[src/rtl/sprite_pkg.sv]
// ---------------------------------------------------------------------------
// sprite_pkg
// Shared types and defaults for the sprite motion controller.
//   POS_W               : width of every pixel coordinate (11 bits, 0..2047)
//   DEFAULT_H_MAX       : default visible width in pixels
//   DEFAULT_V_MAX       : default visible height in pixels
//   DEFAULT_SPRITE_SIZE : default square sprite edge in pixels
//   shot_state_t        : projectile state machine encoding
//   clamp_pos()         : saturate a coordinate to an upper limit
// ---------------------------------------------------------------------------
package sprite_pkg;

    localparam int POS_W               = 11;
    localparam int DEFAULT_H_MAX       = 640;
    localparam int DEFAULT_V_MAX       = 480;
    localparam int DEFAULT_SPRITE_SIZE = 32;

    typedef enum logic [1:0] {
        IDLE     = 2'd0,
        FLY      = 2'd1,
        COOLDOWN = 2'd2
    } shot_state_t;

    // Coordinates are unsigned, so only the upper bound needs saturating.
    function automatic logic [POS_W-1:0] clamp_pos(
        input logic [POS_W-1:0] value,
        input logic [POS_W-1:0] limit
    );
        return (value > limit) ? limit : value;
    endfunction

endpackage

[src/rtl/axis_stepper.sv]
// ---------------------------------------------------------------------------
// axis_stepper
// Purely combinational single-axis motion step: clamps the requested target
// to [0, MAX_POS], then moves the current position STEP pixels towards it
// unless the remaining distance lies inside the deadzone band.
// Ports:
//   target   in  POS_W  requested position (unsigned, may exceed MAX_POS)
//   pos      in  POS_W  current registered position
//   pos_step out POS_W  position to adopt if this frame applies motion
// ---------------------------------------------------------------------------
module axis_stepper
    import sprite_pkg::*;
#(
    parameter int MAX_POS  = 608,
    parameter int STEP     = 4,
    parameter int DEADZONE = 8
) (
    input  logic [POS_W-1:0] target,
    input  logic [POS_W-1:0] pos,
    output logic [POS_W-1:0] pos_step
);

    localparam logic [POS_W-1:0] MAX_POS_V  = POS_W'(MAX_POS);
    localparam logic [POS_W-1:0] STEP_V     = POS_W'(STEP);
    localparam logic [POS_W-1:0] DEADZONE_V = POS_W'(DEADZONE);

    logic [POS_W-1:0] clamped;
    logic [POS_W-1:0] diff;

    always_comb begin
        clamped  = clamp_pos(target, MAX_POS_V);
        diff     = '0;
        pos_step = pos;
        if (clamped > pos) begin
            diff = clamped - pos;
            // Distances are computed as magnitudes so nothing can wrap; the
            // final min() stops a short remaining distance from overshooting.
            if (diff > DEADZONE_V) begin
                pos_step = (diff > STEP_V) ? pos + STEP_V : clamped;
            end
        end else begin
            diff = pos - clamped;
            if (diff > DEADZONE_V) begin
                pos_step = (diff > STEP_V) ? pos - STEP_V : clamped;
            end
        end
    end

endmodule

[src/rtl/sprite_motion_ctrl.sv]
// ---------------------------------------------------------------------------
// sprite_motion_ctrl
// Frame-rate sprite mover with a single projectile. Once per frame_tick the
// sprite steps toward the joystick target on both axes, and the projectile
// state machine (IDLE -> FLY -> COOLDOWN -> IDLE) advances. Every output is
// a register, so there is no combinational input-to-output path.
// Ports:
//   clk          in   1      system clock, rising edge
//   reset        in   1      synchronous active-high reset
//   frame_tick   in   1      one-cycle pulse per video frame
//   target_x/y   in   11     scaled joystick position
//   fire         in   1      one-cycle debounced fire pulse
//   sprite_x/y   out  11     sprite top-left corner
//   shot_x/y     out  11     projectile position
//   shot_active  out  1      projectile visible
//   shot_fired   out  1      one-cycle pulse when a projectile spawns
// ---------------------------------------------------------------------------
module sprite_motion_ctrl
    import sprite_pkg::*;
#(
    parameter int H_MAX           = DEFAULT_H_MAX,
    parameter int V_MAX           = DEFAULT_V_MAX,
    parameter int SPRITE_SIZE     = DEFAULT_SPRITE_SIZE,
    parameter int STEP            = 4,
    parameter int DEADZONE        = 8,   // keep >= STEP so a step never overshoots
    parameter int SHOT_SPEED      = 8,
    parameter int COOLDOWN_FRAMES = 15
) (
    input  logic             clk,
    input  logic             reset,
    input  logic             frame_tick,
    input  logic [POS_W-1:0] target_x,
    input  logic [POS_W-1:0] target_y,
    input  logic             fire,
    output logic [POS_W-1:0] sprite_x,
    output logic [POS_W-1:0] sprite_y,
    output logic [POS_W-1:0] shot_x,
    output logic [POS_W-1:0] shot_y,
    output logic             shot_active,
    output logic             shot_fired
);

    localparam int CNT_W = $clog2(COOLDOWN_FRAMES + 2);

    localparam logic [POS_W-1:0] X_HOME     = POS_W'((H_MAX - SPRITE_SIZE) / 2);
    localparam logic [POS_W-1:0] Y_HOME     = POS_W'((V_MAX - SPRITE_SIZE) / 2);
    localparam logic [POS_W-1:0] HALF_SIZE  = POS_W'(SPRITE_SIZE / 2);
    localparam logic [POS_W-1:0] SPEED_V    = POS_W'(SHOT_SPEED);
    localparam logic [CNT_W-1:0] CD_LOAD    = CNT_W'(COOLDOWN_FRAMES);

    // Axis 0 is X, axis 1 is Y.
    logic [POS_W-1:0] target_vec [2];
    logic [POS_W-1:0] step_pos   [2];
    logic [POS_W-1:0] pos_reg    [2];
    logic [POS_W-1:0] pos_next   [2];

    shot_state_t      state_reg, state_next;
    logic [CNT_W-1:0] cnt_reg, cnt_next;
    logic [POS_W-1:0] shot_x_reg, shot_x_next;
    logic [POS_W-1:0] shot_y_reg, shot_y_next;
    logic             shot_active_reg, shot_active_next;
    logic             shot_fired_reg, shot_fired_next;
    logic             fire_pending_reg, fire_pending_next;
    logic             fire_now;

    assign target_vec[0] = target_x;
    assign target_vec[1] = target_y;

    genvar gi;
    generate
        for (gi = 0; gi < 2; gi++) begin : g_axis
            localparam int AXIS_MAX = (gi == 0) ? (H_MAX - SPRITE_SIZE)
                                                : (V_MAX - SPRITE_SIZE);
            axis_stepper #(
                .MAX_POS  (AXIS_MAX),
                .STEP     (STEP),
                .DEADZONE (DEADZONE)
            ) u_axis (
                .target   (target_vec[gi]),
                .pos      (pos_reg[gi]),
                .pos_step (step_pos[gi])
            );
        end
    endgenerate

    // A fire pulse landing on the tick cycle itself belongs to that frame.
    assign fire_now = fire_pending_reg | fire;

    always_comb begin
        state_next        = state_reg;
        cnt_next          = cnt_reg;
        shot_x_next       = shot_x_reg;
        shot_y_next       = shot_y_reg;
        shot_active_next  = shot_active_reg;
        shot_fired_next   = 1'b0;
        fire_pending_next = fire_now;
        pos_next          = pos_reg;

        if (frame_tick) begin
            // Pending fire never survives a tick, so presses made while the
            // shot is busy are simply dropped.
            fire_pending_next = 1'b0;
            pos_next[0]       = step_pos[0];
            pos_next[1]       = step_pos[1];

            unique case (state_reg)
                IDLE: begin
                    if (fire_now) begin
                        state_next       = FLY;
                        // Spawn from the sprite position before this frame's move.
                        shot_x_next      = pos_reg[0] + HALF_SIZE;
                        shot_y_next      = pos_reg[1];
                        shot_active_next = 1'b1;
                        shot_fired_next  = 1'b1;
                    end
                end
                FLY: begin
                    if (shot_y_reg < SPEED_V) begin
                        state_next       = COOLDOWN;
                        shot_active_next = 1'b0;
                        cnt_next         = CD_LOAD;
                    end else begin
                        shot_y_next = shot_y_reg - SPEED_V;
                    end
                end
                COOLDOWN: begin
                    if (cnt_reg == '0) begin
                        state_next = IDLE;
                    end else begin
                        cnt_next = cnt_reg - CNT_W'(1);
                    end
                end
                default: begin
                    state_next = IDLE;
                end
            endcase
        end
    end

    always_ff @(posedge clk) begin
        if (reset) begin
            pos_reg[0]       <= X_HOME;
            pos_reg[1]       <= Y_HOME;
            state_reg        <= IDLE;
            cnt_reg          <= '0;
            shot_x_reg       <= '0;
            shot_y_reg       <= '0;
            shot_active_reg  <= 1'b0;
            shot_fired_reg   <= 1'b0;
            fire_pending_reg <= 1'b0;
        end else begin
            pos_reg          <= pos_next;
            state_reg        <= state_next;
            cnt_reg          <= cnt_next;
            shot_x_reg       <= shot_x_next;
            shot_y_reg       <= shot_y_next;
            shot_active_reg  <= shot_active_next;
            shot_fired_reg   <= shot_fired_next;
            fire_pending_reg <= fire_pending_next;
        end
    end

    assign sprite_x    = pos_reg[0];
    assign sprite_y    = pos_reg[1];
    assign shot_x      = shot_x_reg;
    assign shot_y      = shot_y_reg;
    assign shot_active = shot_active_reg;
    assign shot_fired  = shot_fired_reg;

endmodule

[config.mk]
export PLATFORM = ihp-sg13g2
export DESIGN_NAME = sprite_motion_ctrl
export DESIGN_NICKNAME = d
export VERILOG_FILES = /design/src/rtl/sprite_pkg.sv /design/src/rtl/axis_stepper.sv /design/src/rtl/sprite_motion_ctrl.sv
export SDC_FILE = /design/constraint.sdc
export NUM_CORES = 1
export LEC_CHECK = 0
export BUFFER_PORTS_ARGS = -buffer_cell sg13g2_buf_2
export CORE_UTILIZATION = 60
export DETAILED_ROUTE_END_ITERATION = 10
export PLACE_DENSITY = 0.78
export REMOVE_ABC_BUFFERS = 1
export SETUP_SLACK_MARGIN = 0.15
export SYNTH_ARGS = -nofsm -noshare
export SYNTH_HDL_FRONTEND = slang
export SYNTH_SLANG_ARGS = --single-unit
[constraint.sdc]
create_clock -name clk -period 2.8 [get_ports clk]
set_input_delay 0.42 -clock clk [delete_from_list [all_inputs] [get_ports clk]]
set_output_delay 0.42 -clock clk [all_outputs]
set_load 0.01 [all_outputs]
## Word-level counts from Yosys, hierarchy flattened

Index checks and enable logic that the tools add are counted.

- Add/sub/neg operators: 11
- Multiply operators: 0
- Divide/modulo/power cells: 0
- $lt $le $gt $ge: 13
- Equal/unequal tests: 9
- Shifts and indexed selects: 0
- Muxes and demuxes: 26
- Bitwise operators: 3
- Reduce and logical (&&, ||, !) cells: 15

Operators by type and width:

| cell | number |
|---|---|
| $mux 11 | 14 |
| $gt 11x3->1 const B | 4 |
| $gt 11x4->1 const B | 4 |
| $sub 11x11->11 | 4 |
| $add 11x3->11 const B | 2 |
| $gt 11x11->1 | 2 |
| $pmux 11 s2 | 1 |
| $sub 11x3->11 const B | 2 |
| $reduce_and 4->1 | 4 |
| $ne 2x2->1 const B | 7 |
| $add 11x5->11 const B | 1 |
| $gt 11x10->1 const B | 1 |
| $gt 11x9->1 const B | 1 |
| $lt 11x4->1 const B | 1 |
| $sub 11x4->11 const B | 1 |
| $mux 5 | 2 |
| $pmux 5 s2 | 1 |
| $reduce_and 3->1 | 3 |
| $reduce_bool 2->1 | 4 |
| $mux 2 | 3 |
| $pmux 2 s3 | 1 |
| $logic_not 5->1 | 1 |
| $sub 5x1->5 const B | 1 |
| $mux 1 | 3 |
| other kinds (8) | 9 |

- Bits in registers: 54
- Latch bits: 0
- Bits in writable memories: 0
- Bits in read-only memories: 0
- Input port bits: 26
- Output and inout bits: 46
- Word-level logic and storage cells: 86
- Memories: 0

## Logic depth before layout (Yosys ltp)

Gate-level depths: netlist (run 1).

- Word-level depth: 7
- Depth in mapped cells: 17
- Depth with buffers taken out: 11

## Hierarchy

From an unflattened synthesis (run 1), not the netlist that was laid out.

- Cells, all modules: 906
- Area total of the unflattened synthesis: 10,912.5 µm²

Modules (own cells, without submodules):

| module | times used | cells each | area each (µm²) | sequential area each (µm²) |
|---|---|---|---|---|
| sprite_motion_ctrl | 1 | 295 | 4,798.9 | 2,645.4 |
| axis_stepper at g_axis[0].u_axis | 1 | 325 | 3,225.6 | 0.0 |
| axis_stepper at g_axis[1].u_axis | 1 | 286 | 2,888.0 | 0.0 |

## Worst setup path after synthesis (run 1)

No wires, ideal clock.

- Path kind: input port to flip-flop
- From: input port target_x[9]
- To: register pos_reg (netlist bit sprite_x[6])
- Setup time: 0.138 ns
- Arrival: 2.066 ns
- Data required time: 2.662 ns
- Path slack: 0.596 ns
- Stages: 16
- Buffers on the path: 5
- Cell sequence: buf_8 o21ai_1 buf_2 a21o_1 nand3_1 buf_2 a21oi_1 o21ai_1 a221oi_1 xnor2_1 and4_1 a221oi_1 buf_4 buf_8 o21ai_1 a221oi_1

- Longest elaborated chain between the ends: 7
- Elaborated cells on any way between the ends: 17
- Those cells by class: add/sub: 2; order compare: 6; eq/ne: 1; mux: 6; reduce/logical: 2

RTL lines:

| item | line | RTL |
|---|---|---|
| start: declaration | sprite_motion_ctrl.sv:32 | `input logic [POS_W-1:0] target_x,` |
| $gt 11x10->1 | sprite_pkg.sv:29 | `return (value > limit) ? limit : value;` |
| $mux 11 (*) | sprite_pkg.sv:29 |  |
| $sub 11x11->11 (on tied branches) | axis_stepper.sv:42, axis_stepper.sv:35 |  |
| $gt 11x3->1 (on tied branches) | axis_stepper.sv:44, axis_stepper.sv:39 |  |
| $mux 11 (on tied branches) | axis_stepper.sv:44, axis_stepper.sv:39 |  |
| $mux 11 (on tied branches) | axis_stepper.sv:43, axis_stepper.sv:38 |  |
| $mux 11 | axis_stepper.sv:34 | `if (clamped > pos) begin` |
| end signal: assignment | sprite_motion_ctrl.sv:152 | `pos_reg <= pos_next;` |
| end: declaration | sprite_motion_ctrl.sv:54 | `logic [POS_W-1:0] pos_reg [2];` |

Mark *: on every way between the ends. The rest lies on a longest branch, timed or not. The select of a mux whose other input is x is not followed.
A chain may end at the register's enable or synchronous reset.

## Final worst setup path (run 1)

- From: input port target_x[7]
- To: register pos_reg (netlist bit sprite_x[6])

The elaborated chain is that of the path after synthesis.

==> results.yml, run 1 <==
timing:
  max_slew_margin: 0.870
  max_freq_mhz: 399
  post-route-period-util: 0.894
  setup_slack_ns: 0.296
  tightest_slew_ns: 0.326
  fin_crit_ns: 2.50
  drv_fanout: 0
  rsz0062_at_grt: "no"
  slew_violations: 0
  fin_skew_ns: 0.00666
  setup_viol: 0
  hold_violations: 0
place:
  gp_congestion: 0.541
  port-buffer-count: 65
  dp_hpwl_mm: 19.7
  placed_cells: 1001
  dp_slack_ns: -0.0000957
  dpl_cell_area_sq_um: 11200
yosys:
  synthFlopType: "dfrbpq_1"
  synth-seq-area-share: 0.219
  synthCells: 901
  yosys.cell_types.count: 39
  syn-cell-area_sq_um: 10500
  avgSynthCellArea_sq_um: 11.7
  yosysWarnings: 1
  yosys_register_bits: 47
drt:
  metal3_length_mm: 9.55
  ant_nets: 0
  metal2_length_mm: 12.2
  via_count: 7016
  wl_per_cell_um: 23.7
  wl_mm: 24.3
  avgViaCountPerCell: 6.86
  drc: 0
  first_pass_iters: 5
  drt-initial-drc-count: 798
  wl_metal4_mm: 2.52
setup_path:
  arrival_ns: 2.60
  worstPathRequired_ns: 2.89
  crit_path_start_kind: "input pin"
  cp-end-kind: "flip-flop"
  critPathMaxFanout: 8
  worstSetupPathType: "input pin to flip-flop"
cells_and_area:
  instances_no_fill: 1023
  fillers: 943
  most-common-layout-cells: "103 x o21ai_1, 92 x nor2_1, 82 x buf_1, 73 x nand2_1, 70 x buf_2"
  largest_reg_flops: 10
  post-route-util: 0.675
  drive_above_1_share: 0.0948
  final_common_cell: "o21ai_1"
  area_growth_pct: 8.74
  design_area_sq_um: 11400
  nets: 1050
  n_antenna_cell: 0
clock_tree:
  clock_latency_ns: 0.23
  numCtsBuffers: 9
  clkTransAtPathRegs_ns: 0.05
  postCtsResizedCells: 0
  h-tree-depth: 3
  cts_root_buf: "buf_4"
  ctsLongestPathBuffers: 2
  numClockSinks: 47
  cts_tree: "built"
power_and_ir_drop:
  p_sw_mw: 0.729
  p_comb_frac: 0.412
  peakVddDrop_mv: 3.13
  clkPwrFrac: 0.121
  switching_share: 0.337
  internal_power_mw: 1.43
  power_frac_seq: 0.467
  p_per_area_nw_per_um2: 189
  leakagePower_nw: 387
grt:
  grt_overflow_total: 0
  antenna_found_initial: 0
  track_usage: 0.116
  grt_pass1_wl_mm: 39.5
  grt_pass1_vias: 6495
  grt_max_degree: 9
status:
  outcome: "complete, no violations"
die:
  die_height_um: 167
  chipWidth_um: 167
  rows: 34
  start_util: 0.621
  io_pins: 72
  core_area_sq_um: 17000
  dieArea_sq_um: 28000
  tapCellCount: 0
min_path:
  hp-class: "flip-flop to flip-flop"
job:
  drv_cap: 0
## power groups by stage
stage,registers (mW),clock network [mW],logic [mW]
5_1_grt,1.02,0.294,0.984
6_report,1.01,0.262,0.891
4_1_cts,1.01,0.270,0.863
3_5_place_dp,1.02,0,0.860
3_3_place_gp,1.02,0,0.831
2_1_floorplan,1.05,0,0.544
## cell usage after synthesis, types with 2 or more instances
cell type	count	area (sq um)
nor2_2	4	43.5
nor2b_1	24	218
a221oi_1	27	392
or2_1	21	191
xor2_1	3	43.5
nand2_2	3	32.7
o21ai_1	103	934
buf_1	53	385
nand2b_1	33	299
a21o_1	24	305
buf_8	4	94.3
nand4_1	25	272
buf_4	8	116
nor2_1	92	668
nand3b_1	14	178
nor3_2	4	65.3
and4_1	8	116
inv_2	2	14.5
inv_1	37	201
or3_1	5	63.5
and2_1	23	209
nand2_1	73	530
dfrbpq_1	47	2300
and3_1	9	114
xnor2_1	32	464
nor4_1	10	109
a21oi_1	59	535
nand3_1	40	363
buf_2	27	245
mux2_1	15	272
nor3_1	30	272
or4_1	3	43.5
a22oi_1	33	358
## layout make-up
cell class | instances | area [sq um] | area share
tie cells | 53 | 385 | 0.0336
repair buffers | 153 | 1250 | 0.110
multi-input cells | 721 | 7160 | 0.625
flip-flops and latches | 47 | 2300 | 0.201
clock inverters | 1 | 5.44 | 0.000475
inverters | 39 | 216 | 0.0189
clock buffers | 9 | 131 | 0.0114
## layer usage
metal	vias to the layer above	share of wire	GRT usage
Metal1	3373	-	-
Metal2	3160	0.50	0.316
Metal3	473	0.39	0.157
Metal4	10	0.10	0.0106
Metal5	-	0.00087	0
## critical path, stage by stage
cell and delay, ns:
buf_2 0.08, buf_1 0.14, nor2_2 0.15, nand4_1 0.24
a22oi_1 0.23, o21ai_1 0.14, buf_1 0.13, o21ai_1 0.11
a221oi_1 0.12, nor3_1 0.17, nand4_1 0.23, nand2_1 0.21
o21ai_1 0.11, a221oi_1 0.12
## cells by family (layout without fill, tap and decap cells)
kind of cell / Yosys count / in the layout / share of synthesized area
DFF: 47 / 47 / 0.219
and+or+nand+nor: 424 / 424 / 0.364
AOI/OAI and AO/OA: 247 / 247 / 0.241
other: 2 / 53 / 0.00138
buffers and inverters: 131 / 202 / 0.100
xor gates and xnor gates: 35 / 35 / 0.0483
muxes: 15 / 15 / 0.0259
## metrics by stage
stage	TNS, ns	hold WS [ns]	power, mW
4_1_cts	0	0.281	2.14
3_3_place_gp	0	0.258	1.85
3_5_place_dp	-0.0000957	0.269	1.88
5_1_grt	0	0.288	2.29
6_report	0	0.283	2.16
2_1_floorplan	0	0.249	1.60
## timing repair
item	4_1_cts	5_1_grt
endpoints found under the hold margin	0	0
setup buffers	0	12
hold buffers	0	0
endpoints found under the setup margin	0	12
## path summary, 6_finish.rpt
path	start	end	slack (ns)	cells past startpoint
worst max-delay path	target_x[7]	sprite_x[6]	0.30	14
worst min register to register	cnt_reg[4]	cnt_reg[4]	0.28	2
worst max register to register	sprite_x[6]	sprite_x[7]	0.46	13
worst min-delay path	cnt_reg[4]	cnt_reg[4]	0.28	2
No activity file was read; power rests on OpenSTA's default activity.
==> run 2, diff against run 1 <==
--- a/config.mk
+++ b/config.mk
@@ -6,9 +6,9 @@
 export NUM_CORES = 1
 export LEC_CHECK = 0
 export BUFFER_PORTS_ARGS = -buffer_cell sg13g2_buf_2
-export CORE_UTILIZATION = 60
+export CORE_UTILIZATION = 40
 export DETAILED_ROUTE_END_ITERATION = 10
-export PLACE_DENSITY = 0.78
+export PLACE_DENSITY = 0.55
 export REMOVE_ABC_BUFFERS = 1
 export SETUP_SLACK_MARGIN = 0.15
 export SYNTH_ARGS = -nofsm -noshare
==> results.yml, run 2 (synthesized netlist as in run 1, its figures left out) <==
setup_path:
  worstSetupPathType: "input pin to flip-flop"
  worstPathRequired_ns: 2.85
  slowest_stage: "a221oi_1"
  critPathMaxFanout: 6
  crit_chain: "buf_2 > nor2_1 > nand3_1 > a221oi_1 > o21ai_1 > and4_1 > nor4_2 > nor4_1 > a221oi_1 > buf_2 > nand3_1 > o21ai_1"
  cpPeakStageDelay_ns: 0.32
  arrival_ns: 2.47
  crit_path_start_kind: "input pin"
  cp-end-kind: "flip-flop"
  reg2reg_from: "sprite_y[5]"
  crit_start: "target_y[10]"
drt:
  first_pass_iters: 4
  avgViaCountPerCell: 6.44
  drt-initial-drc-count: 389
  drc: 0
  ant_nets: 0
  via_count: 6652
  wl_mm: 25.1
  wl_per_cell_um: 24.3
timing:
  rsz0062_at_grt: "yes"
  whs_ns: 0.269
  fin_crit_ns: 2.43
  hold_violations: 0
  max_freq_mhz: 412
  setup_viol: 0
  max_slew_margin: 0.877
  drv_fanout: 0
  timing.setup.tns_ns: 0
  tightest_slew_ns: 0.309
  slew_violations: 0
  fin_skew_ns: 0.00243
  post-route-period-util: 0.867
die:
  rows: 42
  tapCellCount: 0
  dieArea_sq_um: 38900
  core_area_sq_um: 25700
  die_height_um: 197
  start_util: 0.410
  chipWidth_um: 197
  io_pins: 72
grt:
  grt_pass1_vias: 6653
  grt_max_degree: 9
  antenna_found_initial: 0
  grt_overflow_total: 0
  grt_pass1_wl_mm: 40.7
  track_usage: 0.0864
clock_tree:
  numCtsBuffers: 9
  clock_latency_ns: 0.17
  cts_root_buf: "buf_8"
  ctsLongestPathBuffers: 2
  clkTransAtPathRegs_ns: 0.03
  h-tree-depth: 3
  cts_tree: "built"
  cts_hold_buf: 0
  numClockSinks: 47
cells_and_area:
  largest_reg_flops: 10
  instances_no_fill: 1033
  area_growth_pct: 10.3
  most-common-layout-cells: "103 x o21ai_1, 92 x nor2_1, 90 x buf_1, 73 x nand2_1, 72 x buf_2"
  n_antenna_cell: 0
  final_common_cell: "o21ai_1"
  post-route-util: 0.452
  design_area_sq_um: 11600
  drive_above_1_share: 0.0968
  nets: 1060
power_and_ir_drop:
  switching_share: 0.325
  p_per_area_nw_per_um2: 199
  p_comb_frac: 0.384
  leakagePower_nw: 900
  internal_power_mw: 1.56
  clkPwrFrac: 0.176
  power_frac_seq: 0.440
  peakVddDrop_mv: 9.41
  p_sw_mw: 0.751
place:
  gp_congestion: 0.490
  port-buffer-count: 65
  dpl_cell_area_sq_um: 11300
  dp_hpwl_mm: 20.6
  placed_cells: 1013
min_path:
  hp-class: "flip-flop to flip-flop"
  min_from: "cnt_reg[4]"
status:
  outcome: "complete, no violations"
job:
  drv_cap: 0
run 2: cell types whose count changed in the layout (fill, tap and decap cells not counted):
cell | before | now
buf_1 | 82 | 90
buf_4 | 9 | 1
buf_8 | 1 | 9
buf_2 | 70 | 72
nor4_1 | 10 | 9
nor4_2 | 1 | 2
run 2: path summary, 6_finish.rpt:
| kind | to | slack [ns] | cells after the start |
|---|---|---|---|
| max | sprite_y[5] | 0.37 | 12 |
| min | cnt_reg[4] | 0.27 | 2 |
| max reg2reg | sprite_y[3] | 0.54 | 12 |
| min reg2reg | cnt_reg[4] | 0.27 | 2 |
run 2: routing by layer:
metal | routed length (um) | global-route usage | vias to the layer above
Metal1 | - | - | 3395
Metal2 | 13200 | 0.222 | 3078
Metal3 | 10700 | 0.131 | 179
Metal4 | 1080 | 0.00205 | 0
Metal5 | 0 | 0 | -
run 2: critical path, delay by kind of cell:
| family | cells | cell delay (ns) |
|---|---|---|
| compound gates | 4 | 0.93 |
| simple gates | 6 | 0.86 |
| buf+inv | 2 | 0.27 |
run 2: stage by stage:
| step | power (mW) | setup WS [ns] |
|---|---|---|
| global route | 2.46 | 0.139 |
| floorplan | 1.60 | 0.119 |
| detailed placement | 1.89 | 0.0851 |
| finish | 2.31 | 0.374 |
| CTS | 2.31 | 0.264 |
| global placement | 1.90 | 0.0670 |
run 2: timing repair:
action	CTS	global route
endpoints found under the setup margin	0	15
resized for setup	0	5
endpoints found under the hold margin	0	0
setup buffers	0	10
run 2: cell type report:
cell class              instances  area, sq um
multi-input cells             721         7170
tie cells                      53          385
clock buffers                   9          212
flip-flops and latches         47         2300
repair buffers                163         1320
fillers                      1727        14100
inverters                      39          216
clock inverters                 1         5.44
run 2: power by group through the flow:
stage	clock network, mW	logic, mW	registers (mW)
6_report	0.407	0.888	1.02
5_1_grt	0.445	0.992	1.02
4_1_cts	0.424	0.869	1.02
3_5_place_dp	0	0.865	1.03
3_3_place_gp	0	0.871	1.03
2_1_floorplan	0	0.544	1.05
==> run 3, diff against run 2 <==
==> constraint.sdc (replaced) <==
create_clock -name clk -period 3.1 [get_ports clk]
set_input_delay 0.465 -clock clk [delete_from_list [all_inputs] [get_ports clk]]
set_output_delay 0.465 -clock clk [all_outputs]
set_load 0.01 [all_outputs]
==> results.yml, run 3 (synthesized netlist as in run 1, its figures left out) <==
status:
  outcome: "complete, no violations"
setup_path:
  cpPeakStageDelay_ns: 0.25
  cp-end-kind: "flip-flop"
  crit_path_start_kind: "input pin"
  worstSetupPathType: "input pin to flip-flop"
  worstPathRequired_ns: 3.14
  reg2reg_from: "sprite_x[6]"
  crit_start: "target_x[7]"
  reg2reg_slack_ns: 0.75
  slowest_stage: "a22oi_1"
  crit_chain: "buf_2 > buf_1 > nor2_2 > nand4_1 > a22oi_1 > o21ai_1 > o21ai_1 > a221oi_1 > xnor2_1 > and4_1 > a221oi_1 > buf_1 > o21ai_1 > a221oi_1"
  arrival_ns: 2.70
  reg2reg_depth: 13
  critPathMaxFanout: 8
cells_and_area:
  nets: 1033
  final_common_cell: "o21ai_1"
  drive_above_1_share: 0.0915
  area_growth_pct: 8.12
  largest_reg_flops: 10
  n_antenna_cell: 0
  multi_input_area_sq_um: 7160
  regArea_sq_um: 2300
  fillers: 1753
  instances_no_fill: 1006
  most-common-layout-cells: "103 x o21ai_1, 92 x nor2_1, 73 x nand2_1, 70 x buf_1, 66 x buf_2"
timing:
  post-route-period-util: 0.861
  hold_violations: 0
  setup_viol: 0
  timing.setup.tns_ns: 0
  max_freq_mhz: 375
  tightest_slew_ns: 0.321
  setup_slack_ns: 0.432
  slew_violations: 0
  fin_skew_ns: 0.00510
  fin_crit_ns: 2.67
  max_slew_margin: 0.872
  rsz0062_at_grt: "no"
  drv_fanout: 0
drt:
  drc: 0
  wl_per_cell_um: 25.1
  via_count: 6579
  drt-initial-drc-count: 510
  metal3_length_mm: 10.5
  wl_metal4_mm: 1.13
  ant_nets: 0
  first_pass_iters: 5
  metal2_length_mm: 13.6
  avgViaCountPerCell: 6.54
  wl_mm: 25.3
grt:
  grt_pass1_wl_mm: 40.6
  grt_overflow_total: 0
  antenna_found_initial: 0
  grt_pass1_vias: 6513
  track_usage: 0.0864
  grt_max_degree: 9
clock_tree:
  cts_hold_buf: 0
  numClockSinks: 47
  clkTransAtPathRegs_ns: 0.03
  clock_latency_ns: 0.18
  numCtsBuffers: 9
  cts_root_buf: "buf_8"
  ctsLongestPathBuffers: 2
  h-tree-depth: 3
  cts_tree: "built"
die:
  start_util: 0.410
  io_pins: 72
  die_height_um: 197
  tapCellCount: 0
  core_area_sq_um: 25700
  chipWidth_um: 197
  dieArea_sq_um: 38900
  rows: 42
min_path:
  whs_path_depth: 2
  hp-class: "flip-flop to flip-flop"
  min_from: "cnt_reg[4]"
job:
  drv_cap: 0
place:
  gp_congestion: 0.495
  placed_cells: 992
  dp_slack_ns: 0.259
  dp_hpwl_mm: 20.7
  port-buffer-count: 65
power_and_ir_drop:
  peakVddDrop_mv: 3.36
  p_per_area_nw_per_um2: 182
  leakagePower_nw: 906
[run 3: final timing paths]
kind / end
worst max register to register: sprite_x[6]
worst max-delay path: sprite_x[6]
worst min-delay path: cnt_reg[4]
worst min register to register: cnt_reg[4]
[run 3: layout make-up]
type	count	share of cell area
flip-flops and latches	47	0.202
repair buffers	136	0.0972
multi-input cells	721	0.629
clock inverters	1	0.000478
tie cells	53	0.0338
inverters	39	0.0190
clock buffers	9	0.0186
[run 3: critical path: cells and delay by family]
| kind | cells | cell delay (ns) |
|---|---|---|
| AO/OA/AOI/OAI | 7 | 1.19 |
| XOR/XNOR | 1 | 0.16 |
| AND/OR/NAND/NOR | 3 | 0.49 |
| buffers and inverters | 3 | 0.40 |
[run 3: where the power goes]
part,internal (mW),switching [mW]
registers,0.876,0.0415
logic,0.305,0.481
clock network,0.214,0.153
[run 3: through the flow]
step           power [mW]  hold slack, ns  utilization  instance area, sq um
2_1_floorplan        1.44           0.249            -                 10100
3_3_place_gp         1.70           0.270        0.434                 11100
3_5_place_dp         1.70           0.276        0.434                 11100
4_1_cts              2.08           0.284        0.442                 11400
5_1_grt              2.20           0.302        0.443                 11400
6_report             2.07           0.278        0.443                 11400
[run 3: metal layers]
layer	track usage	up-vias	part of all wire
Metal3	0.130	213	0.42
Metal5	0	-	0.00028
Metal1	-	3348	-
Metal4	0.000456	2	0.044
Metal2	0.225	3016	0.54
[run 3: repair_timing]
action	CTS	global route
setup buffers	0	4
gates resized for setup	0	0
setup endpoints to repair	0	7
